--- config.mk ---
export PLATFORM = asap7
export DESIGN_NAME = led_glow_multi
export DESIGN_NICKNAME = d
export VERILOG_FILES = /design/src/rtl/led_glow_pkg.sv /design/src/rtl/sd_pwm_channel.sv /design/src/rtl/led_glow_multi.sv
export SDC_FILE = /design/constraint.sdc
export NUM_CORES = 1
export LEC_CHECK = 0
export BUFFER_PORTS_ARGS = -buffer_cell BUFx2_ASAP7_75t_R
export CORE_UTILIZATION = 60
export CORNER = WC
export CTS_BUF_LIST = BUFx8_ASAP7_75t_R
export DETAILED_ROUTE_END_ITERATION = 8
export MAX_ROUTING_LAYER = M5
export PLACE_DENSITY = 0.81
export SLEW_MARGIN = 20
export SYNTH_ARGS = -nofsm -noshare
export SYNTH_HDL_FRONTEND = slang
export SYNTH_SLANG_ARGS = --single-unit
--- constraint.sdc ---
# times in ps, capacitances in fF
create_clock -name CLK -period 1240 [get_ports CLK]
set_input_delay 248 -clock CLK [delete_from_list [all_inputs] [get_ports CLK]]
set_output_delay 248 -clock CLK [all_outputs]
set_load 3 [all_outputs]
--- src/rtl/led_glow_pkg.sv ---
// Shared definitions for the multi-channel LED glow controller: channel mode
// encodings and the per-channel phase offset used to stagger the ramp.
package led_glow_pkg;

  typedef enum logic [1:0] {
    MODE_OFF     = 2'b00,
    MODE_STEADY  = 2'b01,
    MODE_BREATHE = 2'b10,
    MODE_BLINK   = 2'b11
  } mode_e;

  // Even spacing of CHANNELS phases over the 2^(PWM_BITS+1)-step ramp.
  function automatic int unsigned phase_offset(input int unsigned channels,
                                               input int unsigned pwm_bits,
                                               input int unsigned idx);
    return idx * ((32'd1 << (pwm_bits + 1)) / channels);
  endfunction

endpackage

--- src/rtl/sd_pwm_channel.sv ---
// First-order sigma-delta modulator for one LED: the carry out of a running
// PWM_BITS-wide sum of duty drives the pin, giving duty highs per 2^PWM_BITS cycles.
module sd_pwm_channel #(
  parameter int unsigned PWM_BITS   = 4,
  parameter bit          ACTIVE_LOW = 1'b0
) (
  input  logic                CLK,
  input  logic                RESETN,
  input  logic                clr,
  input  logic [PWM_BITS-1:0] duty,
  output logic                led
);

  logic [PWM_BITS:0] acc_q, acc_d;

  always_comb begin
    acc_d = {1'b0, acc_q[PWM_BITS-1:0]} + {1'b0, duty};
    if (clr) begin
      acc_d = '0;
    end
  end

  always_ff @(posedge CLK or negedge RESETN) begin
    if (!RESETN) begin
      acc_q <= '0;
    end else begin
      acc_q <= acc_d;
    end
  end

  // Driven straight from the register so the pin never glitches.
  assign led = acc_q[PWM_BITS] ^ ACTIVE_LOW;

endmodule

--- src/rtl/led_glow_multi.sv ---
// Multi-channel LED glow/breathe controller: a shared prescaled triangle ramp,
// phase-staggered per channel, feeds a per-channel duty mux and sigma-delta modulator.
module led_glow_multi
  import led_glow_pkg::*;
#(
  parameter int unsigned CHANNELS   = 4,
  parameter int unsigned PWM_BITS   = 4,
  parameter int unsigned RAMP_DIV   = 19,
  parameter bit          ACTIVE_LOW = 1'b0
) (
  input  logic                         CLK,
  input  logic                         RESETN,
  input  logic                         restart,
  input  logic [2*CHANNELS-1:0]        mode,
  input  logic [PWM_BITS*CHANNELS-1:0] level,
  output logic [CHANNELS-1:0]          LED,
  output logic                         tick
);

  localparam int unsigned PhW = PWM_BITS + 1;

  logic [RAMP_DIV-1:0] pre_q, pre_d;
  logic [PhW-1:0]      ph_q, ph_d;
  logic                tick_q, tick_d;
  logic                step;

  assign step = &pre_q;

  // restart wins over a coincident step.
  always_comb begin
    pre_d  = pre_q + RAMP_DIV'(1);
    ph_d   = step ? ph_q + PhW'(1) : ph_q;
    tick_d = step;
    if (restart) begin
      pre_d  = '0;
      ph_d   = '0;
      tick_d = 1'b0;
    end
  end

  always_ff @(posedge CLK or negedge RESETN) begin
    if (!RESETN) begin
      pre_q  <= '0;
      ph_q   <= '0;
      tick_q <= 1'b0;
    end else begin
      pre_q  <= pre_d;
      ph_q   <= ph_d;
      tick_q <= tick_d;
    end
  end

  assign tick = tick_q;

  for (genvar i = 0; i < CHANNELS; i++) begin : g_ch
    localparam logic [PhW-1:0] Offset = PhW'(phase_offset(CHANNELS, PWM_BITS, i));

    logic [PhW-1:0]        p;
    logic [PWM_BITS-1:0]   tri_v;
    logic [PWM_BITS-1:0]   lvl;
    logic [PWM_BITS-1:0]   duty;
    logic [2*PWM_BITS-1:0] prod;
    logic [1:0]            m;

    assign m     = mode[2*i +: 2];
    assign lvl   = level[PWM_BITS*i +: PWM_BITS];
    assign p     = ph_q + Offset;
    assign tri_v = p[PWM_BITS] ? p[PWM_BITS-1:0] : ~p[PWM_BITS-1:0];
    assign prod  = {{PWM_BITS{1'b0}}, tri_v} * {{PWM_BITS{1'b0}}, lvl};

    always_comb begin
      duty = '0;
      case (mode_e'(m))
        MODE_OFF:     duty = '0;
        MODE_STEADY:  duty = lvl;
        // Full-scale level bypasses the truncating scale so the peak reaches tri exactly.
        MODE_BREATHE: duty = (&lvl) ? tri_v : PWM_BITS'(prod >> PWM_BITS);
        MODE_BLINK:   duty = p[PWM_BITS] ? lvl : '0;
      endcase
    end

    sd_pwm_channel #(
      .PWM_BITS  (PWM_BITS),
      .ACTIVE_LOW(ACTIVE_LOW)
    ) u_ch (
      .CLK   (CLK),
      .RESETN(RESETN),
      .clr   (restart),
      .duty  (duty),
      .led   (LED[i])
    );
  end

endmodule

### Word-level counts from Yosys, hierarchy flattened

Cells that the tools add are included.

* add/sub/neg operators: 9
* $mul: 4
* divide/modulo/power cells: 0
* magnitude comparators: 0
* eq/ne operators: 12
* shift-type cells: 0
* multiplexer cells: 24
* bitwise operators: 4
* reduce and logical (&&, ||, !) cells: 10

Operators with widths (number)
* $pmux W4 S4: 4
* $mux W4: 12
* $mul A4 B4 Y8: 4
* $mux W5: 6
* $add A4 B4 Y5: 4
* $add A19 B1 Y19 const B: 1
* $mux W19: 1
* $reduce_and A19 Y1: 1
* $eq A2 B2 Y1 const B: 8
* $not A4 Y4: 4
* $reduce_and A4 Y1: 4
* $add A5 B5 Y5 const B: 2
* $eq A2 B1 Y1 const B: 4
* $logic_not A2 Y1: 4
* $add A5 B1 Y5 const B: 1
* $add A5 B4 Y5 const B: 1
* $reduce_bool A2 Y1: 1
* $mux W1: 1

* register bits after elaboration: 45
* latch bits: 0
* bits in writable memories: 0
* memory bits (read-only): 0
* input bits: 27
* output and inout bits: 5
* logic and storage cells: 70
* memories: 0

### Longest topological paths before layout

Gate-level depths: netlist (run 1).

* depth after elaboration: 8
* mapped depth: 21
* mapped depth without buffers: 19

### Hierarchy

Synthesis (run 1) repeated with hierarchy kept, for this count alone.

* cells, all modules: 547
* area total of the unflattened synthesis: 69.794 µm²

Modules (own cells, without submodules)
* led_glow_multi: instances 1, cells an instance 419, area an instance 50.724 µm², seq. area each 9.477 µm²
* sd_pwm_channel: instances 4, cells an instance 32, area an instance 4.768 µm², seq. area each 1.895 µm²

### Worst setup path after synthesis (run 1)

Ideal clock, no wire load.

* path type: in2reg
* start: input level[15]
* end: register g_ch[3].u_ch.acc_q[3]
* library setup time: 35.5 ps
* data arrival time: 1043.3 ps
* required time: 1204.5 ps
* path slack: 161.2 ps
* stages: 19
* buffers on the path: 3
* cells stage by stage: BUFx2 > AND2x2 > FAx1 > INVx1 > OA211x2 > BUFx2 > OR2x2 > BUFx2 > FAx1 > XNOR2x2 > XNOR2x2 > OA211x2 > AOI21x1 > FAx1 > INVx1 > FAx1 > XNOR2x2 > OR3x1 > AND3x1

* cells in the longest elaborated chain, start to end: 5
* elaborated cells on any way between the ends: 7
* those cells by class: 1 x add/sub; 1 x mul; 4 x mux; 1 x reduce/logical

RTL lines
* start: declaration: RTL line led_glow_multi.sv:15 `input logic [PWM_BITS*CHANNELS-1:0] level,`
* $mul A4 B4 Y8 / $reduce_and A4 Y1 (equally long branches): RTL line led_glow_multi.sv:69, led_glow_multi.sv:77
* $mux W4: RTL line led_glow_multi.sv:77 `MODE_BREATHE: duty = (&lvl) ? tri_v : PWM_BITS'(prod >> PWM_BITS);`
* $pmux W4 S4 *: RTL line led_glow_multi.sv:73 `case (mode_e'(m))`
* $add A4 B4 Y5 *: RTL line sd_pwm_channel.sv:17 `acc_d = {1'b0, acc_q[PWM_BITS-1:0]} + {1'b0, duty};`
* $mux W5 *: RTL line sd_pwm_channel.sv:18 `if (clr) begin`
* named net g_ch[3].u_ch.acc_d[3]: RTL line sd_pwm_channel.sv:14 `logic [PWM_BITS:0] acc_q, acc_d;`
* end signal: assignment: RTL line sd_pwm_channel.sv:25 `acc_q <= '0;`
* end signal: assignment: RTL line sd_pwm_channel.sv:27 `acc_q <= acc_d;`
* end: declaration: RTL line sd_pwm_channel.sv:14

Mark *: on every way through the listed nets, which the timed path passes. The rest lies on a longest branch.
A chain may end at the register's enable or synchronous reset.

### Final worst setup path (run 1)

* start: register ph_q[4]
* end: register g_ch[3].u_ch.acc_q[3]

* cells in the longest elaborated chain, start to end: 7
* elaborated cells on any way between the ends: 8
* those cells by class: 2 x add/sub; 1 x mul; 5 x mux

RTL lines
* start: declaration: RTL line led_glow_multi.sv:23 `logic [PhW-1:0] ph_q, ph_d;`
* start signal: assignment: RTL line led_glow_multi.sv:48 `ph_q <= ph_d;`
* $add A5 B5 Y5 *: RTL line led_glow_multi.sv:67 `assign p = ph_q + Offset;`
* $mux W4: RTL line led_glow_multi.sv:68 `assign tri_v = p[PWM_BITS] ? p[PWM_BITS-1:0] : ~p[PWM_BITS-1:0];`
* $mul A4 B4 Y8: RTL line led_glow_multi.sv:69 `assign prod = {{PWM_BITS{1'b0}}, tri_v} * {{PWM_BITS{1'b0}}, lvl};`
* $mux W4: RTL line led_glow_multi.sv:77
* $pmux W4 S4 *: RTL line led_glow_multi.sv:73
* $add A4 B4 Y5 *: RTL line sd_pwm_channel.sv:17
* $mux W5 *: RTL line sd_pwm_channel.sv:18
* named net g_ch[3].u_ch.acc_d[3]: RTL line sd_pwm_channel.sv:14

Marked as above.

==> metrics.txt, run 1 <==
run status completed; CTS Hold Buffers Added 0; largest cells by area after synthesis DFFASRHQNx1 26%, XNOR2x2 8.6%, AND2x2 7.8%; Max Root-Sink Buffers 2; Seq pwr share 32.5%; FF+latch count, synth 45; non-filler cells, final 635; CTS root buffer BUFx8; DR vias/cell 7.15; setup bufs post-CTS 0; vias in the first global route 4348; final hold slack 103 ps; global-route wire length before repair 1930 um; Yosys Warn Count 1; post-route ant nets 0; share of cells above drive strength 1 36.7%; Final HPWL DP 876 um; core area 106 um^2; syn avg cell area 0.128 um^2; normalized max-slew margin 42.5%; Area after DPL 69.2 um^2; CTS tree done; clock share of power 30.2%; Setup WS post-layout 142 ps; Synth area leader DFFASRHQNx1; Async SR Flop Fraction 100%; TritonCTS buffer count 5; nets 607; clock sink count 45; Multi-input gate area 43.5 um^2; Comb pwr share 37.2%; Rows 38; M3 routed WL 606 um; ANT cells 0; initial core utilization 61.2%; CP max FO 15; Synth top area share 26.2%; Worst Max-Slew Pin Slew 184 ps; maxcap violations 0; DRC 0; drt wl/cell 1.79 um; WS Path Type flop to flop; NetSw 0.0276 mW; aggregate routed wire length 1140 um; Util after Layout 66.2%; Worst VDD drop 0.805 mV; post-CTS resize count 0; Crit path required time 1280 ps; DRT M2 WL 421 um; min Tclk post-route 1098 ps; Peak Freq 911 MHz; switch share 33.9%; DR vias 4543; max-slew violation count 0; Tot GR Track Use 12.2%; top-count cell post-synth AND2x2; Die Wd 12.4 um; Layout area overhead 8.13%; sequential area share after synthesis 26.2%; I/O Pins 32; dominant synthesized flop cell DFFASRHQNx1; clk slew on worst S/H paths 25 ps; RSZ-0062 raised after global routing false; Power per Cell Area 1150 nW/um^2; Finish-stage setup viols 0; first-pass iteration count of the detailed router 3; largest net degree at the start of global routing 40; final clock skew 4.14 ps; Final period util 88.5%; die area 154 um^2; layout filler cell count 580; Clk Latency, worst-skew pair 69 ps; CP startpoint kind flop; PortBufs 31; H-tree Lvls 2; RD Place Congestion 0.558; Syn Std Cell Area 65.1 um^2; CP Data Arrival Time 1138 ps; total power 0.0813 mW; Unique masters post-synth 34; worst hold-check path type flop to flop; register area 17.1 um^2; Leak Pwr 759 nW; Starting DRT DRC Count 63; critical path endpoint category flop; grt ovf 0; Design Area, Final 70.4 um^2; placed insts 627; Gate Count Post-Synth 508; top post-synthesis cells by count 58 x AND2x2, 45 x DFFASRHQNx1, 45 x INVx1; internal cell power 0.0530 mW; hold violation count in the final report 0; setup TNS 0 ps; M4 WL 92 um; die height 12.4 um; Setup Slack @ Placement 153 ps
-- worst max-delay path, stage by stage, from the launching register on --
cell and delay, ps:
DFFASRHQNx1 147, XNOR2x2 107, XNOR2x2 70, AND2x2 40, FAx1 92, INVx1 33, OA211x2 81, OR2x2 50
FAx1 39, XNOR2x2 65, XNOR2x2 39, OA211x2 50, AOI21x1 28, FAx1 33, INVx1 35, FAx1 37
XNOR2x2 55, OR3x1 27, AND3x1 36
-- final timing paths --
| kind | start | to | slack (ps) | cells past startpoint |
|---|---|---|---|---|
| setup / recovery | ph_q[4] | g_ch[3].u_ch.acc_q[3] | 142 | 18 |
| hold / removal | pre_q[12] | pre_q[12] | 103 | 2 |
| setup reg to reg | ph_q[4] | g_ch[3].u_ch.acc_q[3] | 142 | 18 |
| hold reg to reg | pre_q[12] | pre_q[12] | 103 | 2 |
| max in group asynchronous | RESETN | g_ch[3].u_ch.acc_q[4] | 940 | 2 |
| min in group asynchronous | RESETN | g_ch[0].u_ch.acc_q[4] | 173 | 1 |
-- power groups by stage --
stage	Combinational [mW]	Clock (mW)	Sequential, mW
detailed placement	0.0301	0	0.0270
floorplan	0.0266	0	0.0267
CTS	0.0303	0.0250	0.0265
global placement	0.0297	0	0.0269
global route	0.0318	0.0261	0.0266
finish	0.0303	0.0246	0.0264
-- cell usage in the layout (no fill, tap or decap), drive strengths merged --
cell type and instances:
OA31 1, OAI21 12, OA222 1, OA211 13, AO22 4, NOR2 21
INV 47, XNOR2 36, AO21 22, NAND3 2, FA 22, AND3 31
AOI22 8, DFFASRHQN 45, OR2 13, NOR3 1, AOI21 7, AND2 58
OR4 8, TIEHI 45, AO32 12, OR5 1, AO221 4, OA21 14
BUF 40, AND5 1, MAJ 11, XOR2 15, OA22 2, NAND2 34
OR3 20, OAI22 2, AND4 6
-- cells by family after synthesis --
| family | after synthesis | synth area share (%) |
|---|---|---|
| compound gates | 102 | 18.0 |
| xor+xnor | 51 | 12.6 |
| fa+ha+maj | 33 | 9.11 |
| buf+inv | 80 | 6.94 |
| flops | 45 | 26.2 |
| other cells | 1 | 0.0672 |
| simple gates | 196 | 27.1 |
-- per-layer routing --
layer / track usage (%) / vias to the layer above / share of wire, %
M5: 1.42 / 0 / 1.6
M3: 20.4 / 244 / 53
M4: 1.97 / 23 / 8.1
M7: - / - / 0
M1: - / 1718 / -
M2: 21.5 / 2558 / 37
M6: - / 0 / 0
-- area by class of cell --
| cell class | count | share of cell area, % |
|---|---|---|
| well taps | 76 | 3.15 |
| flip-flops and latches | 45 | 24.2 |
| clock buffers | 6 | 1.49 |
| clock inverters | 2 | 0.228 |
| inverters | 45 | 2.80 |
| repair buffers | 34 | 3.54 |
| tie cells | 45 | 2.80 |
| multi-input cells | 382 | 61.8 |
-- sequential cells by signal, summed over array words and instances (netlist names) --
| name | flops |
|---|---|
| tick | 1 |
| g_ch.u_ch.acc_q | 20 |
| pre_q | 19 |
| ph_q | 5 |
Note: power is estimated with default switching activity, not from simulation.
==> run 2, diff against run 1 <==
--- a/config.mk
+++ b/config.mk
@@ -6,7 +6,7 @@
 export NUM_CORES = 1
 export LEC_CHECK = 0
 export BUFFER_PORTS_ARGS = -buffer_cell BUFx2_ASAP7_75t_R
-export CORE_UTILIZATION = 60
+export CORE_UTILIZATION = 57
 export CORNER = WC
 export CTS_BUF_LIST = BUFx8_ASAP7_75t_R
 export DETAILED_ROUTE_END_ITERATION = 8
==> constraint.sdc (replaced) <==
# times in ps, capacitances in fF
create_clock -name CLK -period 950 [get_ports CLK]
set_input_delay 190 -clock CLK [delete_from_list [all_inputs] [get_ports CLK]]
set_output_delay 190 -clock CLK [all_outputs]
set_load 3 [all_outputs]
==> metrics.txt, run 2 (synthesis gave the netlist of run 1 again) <==
run status completed; critical path endpoint category flop; CP startpoint kind flop; CTS root buffer BUFx8; placed insts 667; die height 12.7 um; most common cell after layout, fill and taps aside BUFx2; share of cells above drive strength 1 41.4%; drt wl/cell 1.74 um; most frequent cells in the layout 74 x BUFx2, 55 x AND2x2, 45 x INVx1, 45 x DFFASRHQNx1, 45 x TIEHIx1; CP top delay family simple AND/OR/NAND/NOR gates; Design Area, Final 73.9 um^2; nets 652; maxcap violations 0; Largest regs g_ch.u_ch.acc_q x20, pre_q x19, ph_q x5; post-route ant nets 0; final hold slack 103 ps; clock sink count 45; Leak Pwr 832 nW; I/O Pins 32; largest net degree at the start of global routing 39; Layout area overhead 13.5%; CP Data Arrival Time 989 ps; CTS Hold Buffers Added 0; RSZ-0062 raised after global routing true; Largest Register g_ch.u_ch.acc_q; H-tree Lvls 2; grt ovf 0; normalized max-slew margin 43.7%; DR vias/cell 6.95; TritonCTS buffer count 5; aggregate routed wire length 1190 um; Tot GR Track Use 12.0%; worst hold-check path type flop to flop; max FFs per register 20; Final period util 99.8%; crit path cell chain XNOR2x2, XNOR2x2, BUFx3, OR4x1, OA211x2, AO221x1, FAx1, OR2x2, OA211x2, AOI21x1, OR2x2, FAx1, INVx1, FAx1, XNOR2x2, OR3x1, AND3x1; first-pass iteration count of the detailed router 4; vias in the first global route 4584; Worst Max-Slew Pin Slew 180 ps; CP peak stage delay 120 ps; Max Root-Sink Buffers 2; layout filler cell count 589; Power per Cell Area 1440 nW/um^2; Rows 39; final clock skew 4.92 ps; die area 161 um^2; non-filler cells, final 682; Area after DPL 72.1 um^2; Crit path required time 991 ps; CTS tree done; Final HPWL DP 928 um; WP buf/inv 2; DRC 0; hold violation count in the final report 0; global-route wire length before repair 2050 um; CP max FO 6; core area 112 um^2; min Tclk post-route 948 ps; max-slew violation count 0; Finish-stage setup viols 0; Starting DRT DRC Count 68; RD Place Congestion 0.588; clk slew on worst S/H paths 27 ps; Clk Latency, worst-skew pair 71 ps; PortBufs 31; Die Wd 12.7 um; Slowest-stage cell, CP DFFASRHQNx1; ANT cells 0; DR vias 4742; WS Path Type flop to flop; initial core utilization 58.1%; Peak Freq 1060 MHz; Worst VDD drop 0.917 mV
run 2: cell count changes in the layout (fill, tap and decap cells not counted):
cell and change:
BUFx8 -1, INVx3 -1, BUFx3 +4, INVx4 +2, BUFx2 +41, AND2x4 +3
AND2x2 -3
run 2: worst paths after layout:
check,startpoint,endpoint,slack (ps),cells past startpoint
worst max-delay path,ph_q[4],g_ch[3].u_ch.acc_q[3],2,17
worst min-delay path,pre_q[6],pre_q[6],103,2
worst max register to register,ph_q[4],g_ch[3].u_ch.acc_q[3],2,17
worst min register to register,pre_q[6],pre_q[6],103,2
max in group asynchronous,RESETN,g_ch[1].u_ch.acc_q[2],702,2
min in group asynchronous,RESETN,pre_q[0],114,1
run 2: report_power, final:
part           total, mW  switching (mW)  internal (mW)
Clock             0.0314          0.0161         0.0153
Sequential        0.0344         0.00252         0.0318
Combinational     0.0406          0.0192         0.0207
Total              0.106          0.0378         0.0678
run 2: layout make-up:
type / instances / area (um^2) / share of cell area (%)
Timing Repair Buffer: 79 / 5.83 / 7.89
Inverter: 45 / 1.97 / 2.66
Clock buffer: 5 / 0.875 / 1.18
Multi-Input combinational cell: 382 / 43.7 / 59.1
Sequential cell: 45 / 17.1 / 23.1
Tie cell: 45 / 1.97 / 2.66
Tap cell: 78 / 2.27 / 3.08
Clock inverter: 3 / 0.262 / 0.355
run 2: routing by layer:
layer	vias up	global-route usage [%]	wire [um]
M1	1807	-	-
M2	2650	21.5	435
M3	258	20.1	642
M4	27	1.52	88
M5	0	1.50	21
M6	0	-	0
M7	-	-	0
run 2: metrics by stage:
stage	setup TNS, ps	util [%]	setup WS [ps]	total power, mW
3_3_place_gp	-0.770	64.4	-0.770	0.0745
3_5_place_dp	-20.9	64.4	-14.6	0.0752
6_report	0	66.0	2.26	0.106
4_1_cts	-3.86	65.6	-3.86	0.107
5_1_grt	-119	66.0	-29.7	0.111
2_1_floorplan	-105	-	-61.6	0.0694
run 2: repair_timing:
action,4_1_cts,5_1_grt
setup buffers,2,5
hold endpoints to repair,0,0
pin swaps,5,4
setup endpoints to repair,3,5
gates resized for setup,2,2
run 2: worst reg2reg max path, stage by stage, from the launching register on:
cell         delay, ps
DFFASRHQNx1        120
XNOR2x2             69
XNOR2x2             61
BUFx3               36
OR4x1               64
OA211x2             59
AO221x1             66
FAx1                76
OR2x2               41
OA211x2             54
AOI21x1             23
OR2x2               37
FAx1                27
INVx1               33
FAx1                34
XNOR2x2             55
OR3x1               27
AND3x1              37
==> run 3, diff against run 2 <==
--- a/config.mk
+++ b/config.mk
@@ -6,6 +6,8 @@
 export NUM_CORES = 1
 export LEC_CHECK = 0
 export BUFFER_PORTS_ARGS = -buffer_cell BUFx2_ASAP7_75t_R
+export CORE_ASPECT_RATIO = 1.4
+export CORE_MARGIN = 0.5
 export CORE_UTILIZATION = 57
 export CORNER = WC
 export CTS_BUF_LIST = BUFx8_ASAP7_75t_R
==> constraint.sdc (replaced) <==
# times in ps, capacitances in fF
create_clock -name CLK -period 950 [get_ports CLK]
set_input_delay 0 -clock CLK [delete_from_list [all_inputs] [get_ports CLK]]
set_output_delay 0 -clock CLK [all_outputs]
set_load 3 [all_outputs]
==> metrics.txt, run 3 (synthesis gave the netlist of run 1 again) <==
failing checks negative setup slack; Die Wd 10.0 um; Max Used Layer M5; reg2reg end g_ch[3].u_ch.acc_q[3]; Worst Setup SP ph_q[4]; most frequent cells in the layout 84 x BUFx2, 54 x AND2x2, 45 x DFFASRHQNx1, 45 x TIEHIx1, 44 x INVx1; worst hold-check path type primary input to flop; hold violation count in the final report 0; internal cell power 0.0689 mW; aggregate routed wire length 1190 um; Seq pwr share 31.5%; Final HPWL DP 889 um; r2r worst-path depth 17; global-route wire length before repair 1990 um; I/O Pins 32; RSZ-0062 raised after global routing true; Layout area overhead 16.7%; run status finished, violations left; TritonCTS buffer count 5; Multi-input gate area 43.8 um^2; Max Root-Sink Buffers 2; first-pass iteration count of the detailed router 4; nets 666; max FFs per register 20; Rows 46; Largest regs g_ch.u_ch.acc_q x20, pre_q x19, ph_q x5; Crit path required time 991 ps; Peak Freq 1050 MHz; Final period util 101%; core area 111 um^2; Worst VDD drop 1.05 mV; Largest Register g_ch.u_ch.acc_q; clk slew on worst S/H paths 28 ps; placed insts 670; DR vias 4815; DRC 0; final clock skew 4.08 ps; non-filler cells, final 710; Finish-stage setup viols 2; PortBufs 31; critical path endpoint category flop; r2r setup slk -7 ps; M3 routed WL 716 um; ANT cells 0; NetSw 0.0393 mW; CTS root buffer BUFx8; post-route ant nets 0; max-slew violation count 0; grt ovf 0; R2R Path Start ph_q[4]; Power per Cell Area 1440 nW/um^2; layout filler cell count 586; Starting DRT DRC Count 80; Setup Slack @ Placement -21.3 ps; Comb pwr share 37.8%; drt wl/cell 1.68 um; H-tree Lvls 2; CTS tree done; DR vias/cell 6.78; most common cell after layout, fill and taps aside BUFx2; CP max FO 5; largest net degree at the start of global routing 41; clock share of power 30.7%; WS Path Type flop to flop; die area 137 um^2; Setup WS post-layout -6.61 ps; maxcap violations 0; switch share 36.0%; final hold slack 15.6 ps; initial core utilization 58.5%; clock sink count 45; vias in the first global route 4577; Critical Path End g_ch[3].u_ch.acc_q[3]; register area 17.1 um^2; Clk Latency, worst-skew pair 70 ps; M4 WL 75 um; Worst Max-Slew Pin Slew 206 ps; normalized max-slew margin 35.7%; DRT M2 WL 380 um; Tot GR Track Use 14.4%; setup TNS -8.50 ps; Leak Pwr 879 nW; die height 13.6 um; total power 0.109 mW; RD Place Congestion 0.608; share of cells above drive strength 1 43.2%; CP startpoint kind flop; min Tclk post-route 957 ps; CP Data Arrival Time 997 ps
==> run 3: cell types whose count changed in the layout (fill, tap and decap cells not counted), moves of 2 or more <==
cell | previous run | this run
AND3x2 | 0 | 2
INVx6 | 0 | 2
INVx4 | 3 | 0
AND3x1 | 31 | 29
BUFx6f | 0 | 3
BUFx2 | 74 | 84
==> run 3: power groups by stage <==
stage	Combinational, mW	Sequential (mW)	Clock (mW)
6_report	0.0412	0.0344	0.0335
5_1_grt	0.0431	0.0346	0.0353
4_1_cts	0.0405	0.0344	0.0341
3_5_place_dp	0.0395	0.0352	0
3_3_place_gp	0.0389	0.0351	0
2_1_floorplan	0.0346	0.0349	0
==> run 3: worst min path at each step <==
stage | from | to | slack, ps | cells after the start
detailed placement | RESETN | pre_q[10] | 26 | 1
global route | level[5] | g_ch[1].u_ch.acc_q[1] | 16 | 4
finish | level[5] | g_ch[1].u_ch.acc_q[1] | 16 | 4
CTS | level[5] | g_ch[1].u_ch.acc_q[1] | 15 | 4
floorplan | RESETN | g_ch[0].u_ch.acc_q[0] | -28 | 0
global placement | RESETN | pre_q[9] | 26 | 1
==> run 3: critical path, cell delays in order, from the launching register on <==
cell,delay [ps]
DFFASRHQNx1,120
XNOR2x2,69
XNOR2x2,69
BUFx2,35
OR4x1,62
OA211x2,59
AO221x1,63
FAx1,45
XNOR2x2,63
XNOR2x2,43
OA211x2,39
AOI21x1,18
FAx1,36
INVx1,40
FAx1,45
XNOR2x2,68
OAI21x1,13
AND3x1,40
==> run 3: per-layer routing <==
metal,global-route usage (%),up-vias
M1,-,1835
M2,22.5,2720
M3,26.9,236
M5,1.85,0
M4,1.48,24
M6,-,0
M7,-,-
==> run 3: layout make-up <==
cell class                 count  area share [%]
clock inverter                 3           0.767
multi-input combinational    382            57.6
tie                           45            2.59
sequential                    45            22.4
timing repair buffer          93            9.32
tap                           92            3.53
inverter                      45            2.61
clock buffer                   5            1.15
==> run 3: timing repair <==
action                     4_1_cts  5_1_grt
setup buffers                   15       12
setup endpoints to repair        3        5
gates resized for setup          3        4
hold endpoints to repair        25        0
hold buffers                     5        0
pin swaps                       19       23
==> run 3: metrics by stage <==
step | area (um^2) | utilization (%)
final | 76.0 | 68.3
after global routing | 76.0 | 68.3
after CTS | 74.9 | 67.3
after detailed placement | 71.8 | 64.5
after global placement | 71.8 | 64.5
after floorplan | 67.5 | -
